**config.mk**
```make
export PLATFORM = ihp-sg13g2
export DESIGN_NAME = cpu_bus_cycle_flat
export DESIGN_NICKNAME = d
export VERILOG_FILES = /design/src/rtl/cpu_bus_cycle_if.sv /design/src/rtl/cpu_bus_cycle.sv /design/src/flat_wrapper.sv
export SDC_FILE = /design/constraint.sdc
export NUM_CORES = 1
export LEC_CHECK = 0
export BUFFER_PORTS_ARGS = -buffer_cell sg13g2_buf_1
export CORE_MARGIN = 25
export CORE_UTILIZATION = 50
export CTS_CLUSTER_DIAMETER = 150
export CTS_CLUSTER_SIZE = 4
export DETAILED_ROUTE_END_ITERATION = 7
export GPL_ROUTABILITY_DRIVEN = 0
export PLACE_DENSITY = 0.81
export SYNTH_ARGS = -nofsm -noshare
export SYNTH_HDL_FRONTEND = slang
export SYNTH_SLANG_ARGS = --single-unit
```
**constraint.sdc**
```tcl
create_clock -name clk -period 1.1 [get_ports clk]
set_input_delay 0.055 -clock clk [delete_from_list [all_inputs] [get_ports clk]]
set_output_delay 0.055 -clock clk [all_outputs]
set_load 0.005 [all_outputs]
```
**src/rtl/cpu_bus_cycle_if.sv**
```systemverilog
// External memory bus between the bus-cycle controller and the memory/peripheral side.
// The controller is the master; the addressed device is the slave.
interface cpu_bus_cycle_if #(
  parameter int ADDR_W = 16,
  parameter int DATA_W = 8
);
  logic [ADDR_W-1:0] addr;
  logic [DATA_W-1:0] wdata;
  logic              rd;
  logic              wr;
  logic [DATA_W-1:0] rdata;
  logic              ready;

  modport master (
    output addr,
    output wdata,
    output rd,
    output wr,
    input  rdata,
    input  ready
  );

  modport slave (
    input  addr,
    input  wdata,
    input  rd,
    input  wr,
    output rdata,
    output ready
  );
endinterface

```
**src/rtl/cpu_bus_cycle.sv**
```systemverilog
// T-cycle counter and 4-T M-cycle bus sequencer behind the microcode sequencer.
// T3 stretches while the bus is not ready, up to WAIT_MAX stalls, then the access aborts.
//
//   state  | meaning
//   IDLE   | t_cycle free-running; a request is accepted on a t_cycle==0 edge
//   ACCESS | M-cycle in progress; T3 holds while ready is low, then completes or aborts
module cpu_bus_cycle #(
  parameter int ADDR_W   = 16,
  parameter int DATA_W   = 8,
  parameter int WAIT_MAX = 7
) (
  input  logic              clk,
  input  logic              reset_n,
  output logic [1:0]        t_cycle,
  input  logic              cpu_mem_enable,
  input  logic              cpu_mem_write,
  input  logic [ADDR_W-1:0] cpu_addr,
  input  logic [DATA_W-1:0] cpu_wdata,
  output logic [DATA_W-1:0] cpu_rdata,
  output logic              cpu_rdata_valid,
  output logic              bus_timeout,
  cpu_bus_cycle_if.master   bus
);

  localparam int WAIT_W = (WAIT_MAX > 0) ? $clog2(WAIT_MAX + 1) : 1;
  localparam logic [WAIT_W-1:0] WAIT_LIM = WAIT_W'(WAIT_MAX);

  typedef enum logic {IDLE, ACCESS} state_t;

  state_t            state, state_nxt;
  logic [WAIT_W-1:0] wait_cnt, wait_cnt_nxt;
  logic              is_write, is_write_nxt;
  logic [1:0]        t_cycle_nxt;
  logic [ADDR_W-1:0] addr_nxt;
  logic [DATA_W-1:0] wdata_nxt;
  logic              rd_nxt, wr_nxt;
  logic [DATA_W-1:0] rdata_nxt;
  logic              valid_nxt, timeout_nxt;

  always_ff @(posedge clk or negedge reset_n) begin
    if (!reset_n) begin
      state           <= IDLE;
      wait_cnt        <= '0;
      is_write        <= 1'b0;
      t_cycle         <= 2'd0;
      bus.addr        <= '0;
      bus.wdata       <= '0;
      bus.rd          <= 1'b0;
      bus.wr          <= 1'b0;
      cpu_rdata       <= '0;
      cpu_rdata_valid <= 1'b0;
      bus_timeout     <= 1'b0;
    end else begin
      state           <= state_nxt;
      wait_cnt        <= wait_cnt_nxt;
      is_write        <= is_write_nxt;
      t_cycle         <= t_cycle_nxt;
      bus.addr        <= addr_nxt;
      bus.wdata       <= wdata_nxt;
      bus.rd          <= rd_nxt;
      bus.wr          <= wr_nxt;
      cpu_rdata       <= rdata_nxt;
      cpu_rdata_valid <= valid_nxt;
      bus_timeout     <= timeout_nxt;
    end
  end

  always_comb begin
    state_nxt    = state;
    wait_cnt_nxt = wait_cnt;
    is_write_nxt = is_write;
    t_cycle_nxt  = t_cycle + 2'd1;
    addr_nxt     = bus.addr;
    wdata_nxt    = bus.wdata;
    rd_nxt       = bus.rd;
    wr_nxt       = bus.wr;
    rdata_nxt    = cpu_rdata;
    valid_nxt    = 1'b0;
    timeout_nxt  = 1'b0;

    case (state)
      IDLE: begin
        if ((t_cycle == 2'd0) && cpu_mem_enable) begin
          addr_nxt     = cpu_addr;
          wdata_nxt    = cpu_wdata;
          is_write_nxt = cpu_mem_write;
          rd_nxt       = !cpu_mem_write;
          state_nxt    = ACCESS;
        end
      end
      ACCESS: begin
        if ((t_cycle == 2'd1) && is_write) begin
          wr_nxt = 1'b1;
        end
        if (t_cycle == 2'd3) begin
          if (bus.ready) begin
            rd_nxt       = 1'b0;
            wr_nxt       = 1'b0;
            t_cycle_nxt  = 2'd0;
            wait_cnt_nxt = '0;
            state_nxt    = IDLE;
            if (!is_write) begin
              rdata_nxt = bus.rdata;
              valid_nxt = 1'b1;
            end
          end else if (wait_cnt < WAIT_LIM) begin
            // Holding T3 freezes the sequencer, which keys off t_cycle==0.
            wait_cnt_nxt = wait_cnt + 1'b1;
            t_cycle_nxt  = t_cycle;
          end else begin
            timeout_nxt  = 1'b1;
            rd_nxt       = 1'b0;
            wr_nxt       = 1'b0;
            t_cycle_nxt  = 2'd0;
            wait_cnt_nxt = '0;
            state_nxt    = IDLE;
            if (!is_write) begin
              rdata_nxt = {DATA_W{1'b1}};
              valid_nxt = 1'b1;
            end
          end
        end
      end
      default: state_nxt = IDLE;
    endcase
  end

endmodule

```
**src/flat_wrapper.sv**
```systemverilog
// flat-port wrapper written by rule: the top's interface ports become plain ports
module cpu_bus_cycle_flat 
#(
  parameter int ADDR_W   = 16,
  parameter int DATA_W   = 8,
  parameter int WAIT_MAX = 7
)
  (clk, reset_n, t_cycle, cpu_mem_enable, cpu_mem_write, cpu_addr, cpu_wdata, cpu_rdata, cpu_rdata_valid, bus_timeout, bus_addr, bus_wdata, bus_rd, bus_wr, bus_rdata, bus_ready);
  cpu_bus_cycle_if #(.ADDR_W(ADDR_W), .DATA_W(DATA_W)) bus_i ();
  input  logic clk;
  input  logic reset_n;
  output logic [1:0] t_cycle;
  input  logic cpu_mem_enable;
  input  logic cpu_mem_write;
  input  logic [ADDR_W-1:0] cpu_addr;
  input  logic [DATA_W-1:0] cpu_wdata;
  output logic [DATA_W-1:0] cpu_rdata;
  output logic cpu_rdata_valid;
  output logic bus_timeout;
  output wire logic [$bits(bus_i.addr)-1:0] bus_addr;
  output wire logic [$bits(bus_i.wdata)-1:0] bus_wdata;
  output wire logic [$bits(bus_i.rd)-1:0] bus_rd;
  output wire logic [$bits(bus_i.wr)-1:0] bus_wr;
  input wire logic [$bits(bus_i.rdata)-1:0] bus_rdata;
  input wire logic [$bits(bus_i.ready)-1:0] bus_ready;
  assign bus_addr = bus_i.addr;
  assign bus_wdata = bus_i.wdata;
  assign bus_rd = bus_i.rd;
  assign bus_wr = bus_i.wr;
  assign bus_i.rdata = bus_rdata;
  assign bus_i.ready = bus_ready;
  cpu_bus_cycle #(.ADDR_W(ADDR_W), .DATA_W(DATA_W), .WAIT_MAX(WAIT_MAX)) u_core (.clk(clk), .reset_n(reset_n), .t_cycle(t_cycle), .cpu_mem_enable(cpu_mem_enable), .cpu_mem_write(cpu_mem_write), .cpu_addr(cpu_addr), .cpu_wdata(cpu_wdata), .cpu_rdata(cpu_rdata), .cpu_rdata_valid(cpu_rdata_valid), .bus_timeout(bus_timeout), .bus(bus_i));
endmodule
```
==> impl_metrics.yaml, run 1 <==
outcome:
  status: "finished, final reports clean"
cts:
  cts_buffers: 9
  tritoncts: "built"
  cts_sinks: 43
  clock_tree.root_cell: "buf_4"
  htree_levels: 3
  clk_pin_slew_ns: 0.05
  clockBufferDepth: 2
  clock_latency_ns: 0.22
detailed_routing:
  vias_per_cell: 5.84
  dr_total_vias: 1466
  first_iter_violations: 80
  drt-total-wl_um: 7070
  first_pass_iters: 4
  post_drt_wl_per_cell_um: 28.2
  drc_errors: 0
  antenna_left: 0
sta:
  post-route-min-period_ns: 0.987
  slew_violations: 0
  relSlewSlack_pct: 91.2
  hold_viol_final: 0
  whs_ns: 0.0169
  finalSetupTns_ns: 0
  rsz0062_at_grt: "no"
  clock_skew_ns: 0.00382
  fanout_violations: 0
  setup_viol: 0
  fin_crit_sh_pct: 89.7
  max_freq_ghz: 1.01
  tightest_slew_ns: 0.221
logic_synthesis:
  synth.area.top_cells: "dfrbpq_1 (62%), mux2_1 (9.6%), nor3_1 (4.3%), mux2_2 (3.5%), a21oi_1 (3.5%)"
  synthFlopType: "dfrbpq_1"
  synth_simple_gate_area_share_pct: 13.5
  yosysTopAreaCellShare_pct: 61.9
  synth_comb_area_leader: "simple AND/OR/NAND/NOR gates"
  syn_nets: 186
  ys_types: 24
  avgSynthCellArea_um2: 22.8
  ys_warn_count: 1
  synth.area.mux_share_pct: 13.1
  synth_area_mm2: 0.00340
  synth-seq-cells: 43
  synthCells: 149
  synth_area_leader_cell: "dfrbpq_1"
  synth-xor-area-share_pct: 0.426
  synth_compound_area_share_pct: 5.33
  synth_seq_area_share_pct: 61.9
run:
  drv_cap: 0
critical_path:
  worstSetupEndpointType: "register"
  cp.arrival_ns: 1.09
  cp-start-kind: "register"
  crit_required_ns: 1.20
  rr_worst_depth: 4
  crit_type: "register to register"
  worstPathMaxFanout: 8
hold_path:
  hp-class: "input port to register"
  worstHoldPathCells: 2
grt:
  antenna_found_initial: 0
  grt_overflow: 0
  grt_pass1_vias: 1578
  grt_max_degree: 9
  grt_usage_pct: 5.60
  grt_pass1_wl_um: 10700
floorplanning:
  num_rows: 21
  start_util_pct: 52.5
  ios: 75
  die_h_um: 133
  die_w_um: 133
  core_area_mm2: 0.00648
  dieArea_mm2: 0.0176
  well_tap_count: 0
cells_and_area:
  drive_gt1_share_pct: 7.57
  nets: 285
  n_antenna_cell: 0
  synthToLayoutAreaGrowth_pct: 21.5
pwr:
  ir_worst_vdd_mv: 10.7
  switching_share_pct: 23.7
  powerDensity_mw_per_mm2: 1330
  netSwitchingPower_w: 0.00130
  p_int_w: 0.00421
  power.leakage_nw: 166
  p_comb_share_pct: 26.4
  p_clk_share_pct: 11.8
  p_seq_share_pct: 61.9
placement:
  dpl.hpwl_um: 5810
  numPortBuffers: 74
-- flip-flops by register name, indices dropped and copies added, names as in the netlist --
signal / count
u_core.bus.addr: 16
u_core.bus.rd: 1
u_core.bus.wdata: 8
u_core.bus.wr: 1
u_core.bus_timeout: 1
u_core.cpu_rdata: 8
u_core.cpu_rdata_valid: 1
u_core.is_write: 1
u_core.state: 1
u_core.t_cycle: 2
u_core.wait_cnt: 3
-- critical path, cell delays in order (launching register included) --
cell and delay (ns):
dfrbpq_1 0.18, nand2b_1 0.11, or3_1 0.24, buf_1 0.17, mux2_1 0.17
-- logic make-up after synthesis --
family / count (synthesis)
compound gates: 19
buf+inv: 15
xor+xnor: 1
flops: 43
mux: 24
simple gates: 47
-- layout by cell type (no fill, tap or decap) --
master	instances
a21o_1	1
a21oi_1	13
a221oi_1	1
and2_1	1
and3_1	5
buf_1	92
buf_2	3
buf_4	10
dfrbpq_1	43
dlygate4sd3_1	2
inv_1	10
mux2_1	18
mux2_2	6
nand2_1	6
nand2b_1	1
nand3_1	3
nor2b_1	3
nor3_1	16
nor4_1	9
o21ai_1	4
or2_1	1
or3_1	1
or4_1	1
xnor2_1	1
-- layer usage --
metal	part of all wire, %	vias up	global-route usage [%]	routed length, µm
Metal4	1.6	0	0.105	112
Metal3	45	22	9.00	3180
Metal1	-	773	-	-
Metal5	0	-	0	0
Metal2	53	671	13.9	3780
-- power by group through the flow --
stage / clock, W / combinational, W / sequential (W)
2_1_floorplan: 0 / 0.000848 / 0.00343
3_3_place_gp: 0 / 0.00144 / 0.00341
3_5_place_dp: 0 / 0.00148 / 0.00343
4_1_cts: 0.000666 / 0.00148 / 0.00341
5_1_grt: 0.000728 / 0.00163 / 0.00348
6_report: 0.000648 / 0.00145 / 0.00341
-- worst paths after layout --
check	from	end	slack, ns
setup reg to reg	u_core.t_cycle[0]	u_core.bus.addr[11]	0.11
hold reg to reg	u_core.bus.wr	u_core.bus.wr	0.30
min in group asynchronous	reset_n	u_core.bus.addr[6]	0.15
max in group asynchronous	reset_n	u_core.bus.wdata[6]	0.61
setup / recovery	u_core.t_cycle[0]	u_core.bus.addr[11]	0.11
hold / removal	cpu_wdata[7]	u_core.bus.wdata[7]	0.02
-- synthesized netlist by cell type (2+ instances only) --
cell type	count
inv_1	5
nor2b_1	3
nand3_1	3
buf_2	2
buf_16	2
nor3_1	16
o21ai_1	4
nand2_1	6
mux2_2	6
dfrbpq_1	43
mux2_1	18
nor4_1	9
and3_1	5
buf_1	5
a21oi_1	13
-- what timing repair did --
item,in CTS,in global routing
setup buffers,0,0
hold buffers,0,2
setup endpoints to repair,0,1
gates resized for setup,0,1
endpoints found under the hold margin,0,2
-- layout make-up --
class	count	area (µm²)
clock buffer	9	131
fill	341	2340
inverter	5	27.2
clock inverter	5	27.2
timing repair buffer	98	742
sequential	43	2110
multi-input combinational	91	1100
-- metrics by stage --
step	util, %	power, W	setup slack (ns)	cell area (µm²)	instances
after global routing	63.8	0.00584	0.0471	4140	251
after detailed placement	60.9	0.00491	0.0847	3940	235
after CTS	63.3	0.00556	0.0892	4100	249
after floorplan	-	0.00428	0.208	3400	149
after global placement	60.9	0.00485	0.142	3940	235
final	63.8	0.00551	0.113	4140	251
(Power assumes the default switching activity.)
==> run 2: changes to the inputs <==
--- a/config.mk
+++ b/config.mk
@@ -13,6 +13,8 @@
 export DETAILED_ROUTE_END_ITERATION = 7
 export GPL_ROUTABILITY_DRIVEN = 0
 export PLACE_DENSITY = 0.81
+export REMOVE_ABC_BUFFERS = 1
+export SETUP_SLACK_MARGIN = 0.5
 export SYNTH_ARGS = -nofsm -noshare
 export SYNTH_HDL_FRONTEND = slang
 export SYNTH_SLANG_ARGS = --single-unit
==> impl_metrics.yaml, run 2 (synthesis results as in run 1) <==
cells_and_area:
  reg_top3: "u_core.bus.addr: 16 flops, u_core.bus.wdata: 8 flops, u_core.cpu_rdata: 8 flops"
  drive_gt1_share_pct: 31.3
  n_antenna_cell: 0
  final_common_cell: "buf_1"
  largest_register_ffs: 16
  nets: 306
  utilization_pct: 73.7
  synthToLayoutAreaGrowth_pct: 40.3
  fin_area_mm2: 0.00478
  largest_register: "u_core.bus.addr"
  layout_common_cells: "buf_1 (90), dfrbpq_1 (26), mux2_1 (18), dfrbpq_2 (17), buf_2 (14)"
  final_cells: 272
grt:
  grtUsagemetal2_pct: 13.8
  busiest_layer: "Metal2"
  grt_overflow: 0
  grt_usage_pct: 5.81
  grt_pass1_wl_um: 11200
  grt_max_degree: 9
  grt_util_metal4_pct: 0
  grt_pass1_vias: 1624
  antenna_found_initial: 0
  grt_use_metal3_pct: 9.87
sta:
  fanout_violations: 0
  clock_skew_ns: 0.00654
  setup_viol: 0
  post-route-min-period_ns: 0.934
  worst_slack_ns: 0.166
  tightest_slew_ns: 0.261
  hold_viol_final: 0
  slew_violations: 0
  max_freq_ghz: 1.07
  relSlewSlack_pct: 89.6
  fin_crit_sh_pct: 84.9
  rsz0062_at_grt: "yes"
pwr:
  powerDensity_mw_per_mm2: 1340
  p_clk_share_pct: 10.4
  ir_worst_vdd_mv: 13.6
  p_seq_share_pct: 54.5
  p_comb_share_pct: 35.2
  netSwitchingPower_w: 0.00161
  power.leakage_nw: 145
  switching_share_pct: 25.2
  p_int_w: 0.00478
detailed_routing:
  first_pass_iters: 4
  drt-total-wl_um: 8320
  dr_total_vias: 1586
  drc_errors: 0
  post_drt_wl_per_cell_um: 30.6
  first_iter_violations: 92
  vias_per_cell: 5.83
  antenna_left: 0
floorplanning:
  start_util_pct: 52.5
  ios: 75
  core_area_mm2: 0.00648
  die_w_um: 133
  dieArea_mm2: 0.0176
  die_h_um: 133
  num_rows: 21
  well_tap_count: 0
cts:
  htree_levels: 3
  clock_latency_ns: 0.23
  clockBufferDepth: 2
  cts_buffers: 9
  cts_sinks: 43
  clock_tree.root_cell: "buf_4"
  clk_pin_slew_ns: 0.05
  tritoncts: "built"
outcome:
  status: "finished, final reports clean"
critical_path:
  crit_type: "register to register"
  timing.rr.start: "u_core.t_cycle[0]"
  rr_endpoint: "u_core.cpu_rdata[5]"
  critPathMostFrequentCell: "buf_8"
  rr_worst_depth: 6
  worstPathMaxFanout: 8
  worstSetupEndpointType: "register"
  cp.arrival_ns: 1.03
  cp-startpoint: "u_core.t_cycle[0]"
  crit_path_top_delay_cell: "dfrbpq_2"
  crit_required_ns: 1.19
  cp-start-kind: "register"
  crit_end: "u_core.cpu_rdata[5]"
  path_cells: "buf_2 > buf_8 > and3_2 > buf_8 > a21oi_1 > nor3_2"
  worst_path_largest_cell_delay_ns: 0.19
  regToRegSetupSlack_ns: 0.17
placement:
  dpl.hpwl_um: 5800
  placedInstanceArea_mm2: 0.00394
  dp.cells: 235
  place_ws_ns: 0.131
  numPortBuffers: 74
hold_path:
  hp-class: "input port to register"
run:
  drv_cap: 0
-- run 2: cell types whose count changed in the layout (fill, tap and decap cells not counted), moves of 8 or more --
cell	delta
a21oi_1	-8
a21oi_2	+8
buf_2	+11
buf_8	+9
dfrbpq_1	-17
dfrbpq_2	+17
nor4_1	-8
nor4_2	+8
-- run 2: worst min path at each step --
stage                  from                  end  slack [ns]  depth (start not counted)
2_1_floorplan     bus_ready   u_core.wait_cnt[1]        0.14                          1
3_3_place_gp   cpu_wdata[5]  u_core.bus.wdata[5]        0.25                          2
3_5_place_dp   cpu_wdata[3]  u_core.bus.wdata[3]        0.25                          2
4_1_cts        cpu_wdata[3]  u_core.bus.wdata[3]       0.009                          2
5_1_grt        cpu_addr[12]  u_core.bus.addr[12]       0.007                          2
6_report       cpu_wdata[5]  u_core.bus.wdata[5]        0.02                          2
-- run 2: area by class of cell --
type / count / area, µm²
Inverter: 5 / 27.2
Clock inverter: 5 / 27.2
Timing Repair Buffer: 119 / 1180
Fill cell: 269 / 1700
Clock buffer: 9 / 131
Sequential cell: 43 / 2140
Multi-Input combinational cell: 91 / 1280
-- run 2: per-layer routing --
metal	wire, µm	vias to the layer above
Metal2	4360	750
Metal1	-	811
Metal3	3860	25
Metal5	0	-
Metal4	101	0
-- run 2: critical path, delay by kind of cell (launching register included) --
| family | cells | cell delay [ns] |
|---|---|---|
| AND/OR/NAND/NOR | 2 | 0.27 |
| flip-flops | 1 | 0.19 |
| AO/OA/AOI/OAI | 1 | 0.10 |
| buffers and inverters | 3 | 0.24 |
-- run 2: metrics by stage --
| stage | hold slack [ns] | TNS, ns | total power (W) |
|---|---|---|---|
| 6_report | 0.0226 | 0 | 0.00639 |
| 5_1_grt | 0.00721 | 0 | 0.00670 |
| 4_1_cts | 0.00948 | 0 | 0.00578 |
| 3_5_place_dp | 0.248 | 0 | 0.00491 |
| 3_3_place_gp | 0.246 | 0 | 0.00485 |
| 2_1_floorplan | 0.136 | -0.949 | 0.00417 |
-- run 2: repair_timing --
item | CTS | global route
setup buffers | 15 | 6
endpoints found under the hold margin | 0 | 2
gates cloned | 0 | 0
setup endpoints to repair | 45 | 61
gates resized for setup | 27 | 55
hold buffers | 0 | 2
pin swaps | 8 | 7
-- run 2: power groups by stage --
stage          Clock [W]  Sequential (W)  Combinational (W)
2_1_floorplan          0         0.00345           0.000724
3_3_place_gp           0         0.00344            0.00141
3_5_place_dp           0         0.00346            0.00145
4_1_cts         0.000662         0.00343            0.00169
5_1_grt         0.000730         0.00354            0.00243
6_report        0.000663         0.00348            0.00225
==> run 3: changes to the inputs <==
--- a/config.mk
+++ b/config.mk
@@ -5,9 +5,10 @@
 export SDC_FILE = /design/constraint.sdc
 export NUM_CORES = 1
 export LEC_CHECK = 0
+export ABC_AREA = 1
 export BUFFER_PORTS_ARGS = -buffer_cell sg13g2_buf_1
 export CORE_MARGIN = 25
-export CORE_UTILIZATION = 50
+export CORE_UTILIZATION = 49
 export CTS_CLUSTER_DIAMETER = 150
 export CTS_CLUSTER_SIZE = 4
 export DETAILED_ROUTE_END_ITERATION = 7
==> constraint.sdc (replaced) <==
create_clock -name clk -period 0.9 [get_ports clk]
set_input_delay 0.045 -clock clk [delete_from_list [all_inputs] [get_ports clk]]
set_output_delay 0.045 -clock clk [all_outputs]
set_load 0.005 [all_outputs]
==> impl_metrics.yaml, run 3 <==
outcome:
  status: "finished, final reports clean"
floorplanning:
  die_h_um: 131
  dieArea_mm2: 0.0172
  core_area_mm2: 0.00640
  start_util_pct: 50.6
  num_rows: 21
  die_w_um: 131
  well_tap_count: 0
  ios: 75
sta:
  max_freq_ghz: 1.13
  fin_crit_sh_pct: 98.6
  finalSetupTns_ns: 0
  hold_viol_final: 0
  slew_violations: 0
  tightest_slew_ns: 0.234
  rsz0062_at_grt: "yes"
  fanout_violations: 0
  setup_viol: 0
  relSlewSlack_pct: 90.7
  worst_slack_ns: 0.0129
  clock_skew_ns: 0.00715
  post-route-min-period_ns: 0.887
critical_path:
  timing.rr.start: "u_core.wait_cnt[1]"
  crit_required_ns: 1.01
  cp.arrival_ns: 1.00
  regToRegSetupSlack_ns: 0.01
  rr_worst_depth: 7
  worstSetupEndpointType: "register"
  worstPathMaxFanout: 4
  crit_end: "u_core.bus.rd"
  cp-start-kind: "register"
  rr_endpoint: "u_core.bus.rd"
  cp-startpoint: "u_core.wait_cnt[1]"
  crit_type: "register to register"
cts:
  cts_buffers: 9
  cts_sinks: 43
  clock_latency_ns: 0.23
  tritoncts: "built"
  clk_pin_slew_ns: 0.05
  clockBufferDepth: 2
  clock_tree.root_cell: "buf_4"
  htree_levels: 3
pwr:
  powerDensity_mw_per_mm2: 1560
  p_seq_share_pct: 53.4
  p_comb_share_pct: 36.3
  ir_worst_vdd_mv: 14.6
  total_power_w: 0.00786
  netSwitchingPower_w: 0.00185
  switching_share_pct: 23.5
  p_clk_share_pct: 10.3
  power.leakage_nw: 134
  p_int_w: 0.00601
detailed_routing:
  wl_metal3_um: 3550
  vias_per_cell: 5.13
  dr_wl_metal4_um: 131
  dr_total_vias: 1560
  route.layer.metal2.wl_um: 4470
  antenna_left: 0
  post_drt_wl_per_cell_um: 26.8
  drt-total-wl_um: 8150
  drc_errors: 0
  first_pass_iters: 4
  first_iter_violations: 92
grt:
  antenna_found_initial: 0
  grt_overflow: 0
  grt_pass1_wl_um: 11100
  grt_max_degree: 9
  grt_pass1_vias: 1610
  grt_usage_pct: 5.91
cells_and_area:
  largest_register_ffs: 16
  utilization_pct: 78.6
  n_antenna_cell: 0
  layout_common_cells: "buf_1 (92), buf_2 (37), mux2_1 (24), dfrbpq_1 (24), dfrbpq_2 (19)"
  n_fill_cell: 245
  largest_register: "u_core.bus.addr"
  final_cells: 304
  drive_gt1_share_pct: 38.8
  final_common_cell: "buf_1"
  nets: 338
  reg_top3: "u_core.bus.addr: 16 flops, u_core.bus.wdata: 8 flops, u_core.cpu_rdata: 8 flops"
  synthToLayoutAreaGrowth_pct: 55.5
hold_path:
  min_from: "cpu_addr[6]"
  worstHoldPathCells: 2
  hp-class: "input port to register"
logic_synthesis:
  ys_warn_count: 1
  synthFlopType: "dfrbpq_1"
  synthCells: 145
  synth.most_common_cell: "dfrbpq_1"
  avgSynthCellArea_um2: 22.3
  synth_area_mm2: 0.00324
  synth_seq_area_share_pct: 65.1
  synth_area_leader_cell: "dfrbpq_1"
  yosysTopAreaCellShare_pct: 65.1
  netlist_top_cells_count: "dfrbpq_1 (43), mux2_1 (24), nand2_1 (22), inv_1 (9)"
  synth-seq-cells: 43
  ys_types: 21
  synth.area.top_cells: "dfrbpq_1 (65%), mux2_1 (13%), nand2_1 (4.9%), nand4_1 (2.7%), nand2b_1 (2.2%)"
placement:
  place_ws_ns: 0.0177
  dp.cells: 233
  numPortBuffers: 74
  dpl.hpwl_um: 5390
run:
  drv_cap: 0
==> run 3: changes by cell type in the layout (fill, tap and decap cells not counted), sizes merged, moves of 5 or more <==
cell,before,now
a21oi,13,5
and3,5,0
buf,126,161
inv,10,15
nand2,6,24
nand2b,1,8
nand4,0,8
nor2,0,6
nor3,16,1
nor4,9,1
==> run 3: timing repair <==
action | in CTS | in global routing
pin swaps | 9 | 12
endpoints found under the hold margin | 5 | 16
setup buffers | 40 | 17
resized for setup | 80 | 39
endpoints found under the setup margin | 114 | 81
==> run 3: kinds of logic (layout without fill, tap and decap cells) <==
logic type,count (synthesis),in the layout,synth area share [%]
compound gates,7,7,2.02
buf+inv,17,176,5.04
mux,24,24,13.5
simple gates,54,54,14.4
flops,43,43,65.1
==> run 3: worst min path at each step <==
| stage | endpoint | slack (ns) |
|---|---|---|
| after floorplan | u_core.bus_timeout | 0.11 |
| after global placement | u_core.bus_timeout | 0.23 |
| after detailed placement | u_core.bus_timeout | 0.23 |
| after CTS | u_core.bus_timeout | -0.005 |
| after global routing | u_core.bus.addr[1] | -0.01 |
| final | u_core.bus.addr[6] | 0.007 |
==> run 3: critical path: stages, from the launching register on <==
cell      delay, ns
dfrbpq_2       0.20
nand3_1        0.12
nand2_2        0.10
buf_1          0.09
buf_2          0.08
nand2_2        0.07
nand3_1        0.05
nand2_1        0.06
==> run 3: area by class of cell <==
class	instances	area (µm²)	share of cell area (%)
sequential	43	2140	42.5
timing repair buffer	152	1610	31.9
multi-input combinational	85	1060	21.1
clock buffer	9	131	2.60
inverter	10	68.9	1.37
clock inverter	5	27.2	0.541
==> run 3: routing by layer <==
layer / up-vias / share of wire [%] / global-route usage [%]
Metal1: 839 / - / -
Metal2: 689 / 55 / 14.4
Metal3: 32 / 44 / 9.75
Metal4: 0 / 1.6 / 0
Metal5: - / 0 / 0
==> run 3: through the flow <==
step	cell area, µm²	hold slack (ns)
final	5030	0.00715
after detailed placement	3890	0.233
after global placement	3890	0.233
after CTS	4600	-0.00502
after floorplan	3130	0.106
after global routing	5030	-0.0123
==> run 3: power groups by stage <==
| stage | registers, W | clock network, W | logic [W] |
|---|---|---|---|
| 5_1_grt | 0.00426 | 0.000898 | 0.00310 |
| 3_5_place_dp | 0.00412 | 0 | 0.00154 |
| 2_1_floorplan | 0.00410 | 0 | 0.000736 |
| 4_1_cts | 0.00412 | 0.000825 | 0.00225 |
| 3_3_place_gp | 0.00411 | 0 | 0.00149 |
| 6_report | 0.00420 | 0.000812 | 0.00285 |
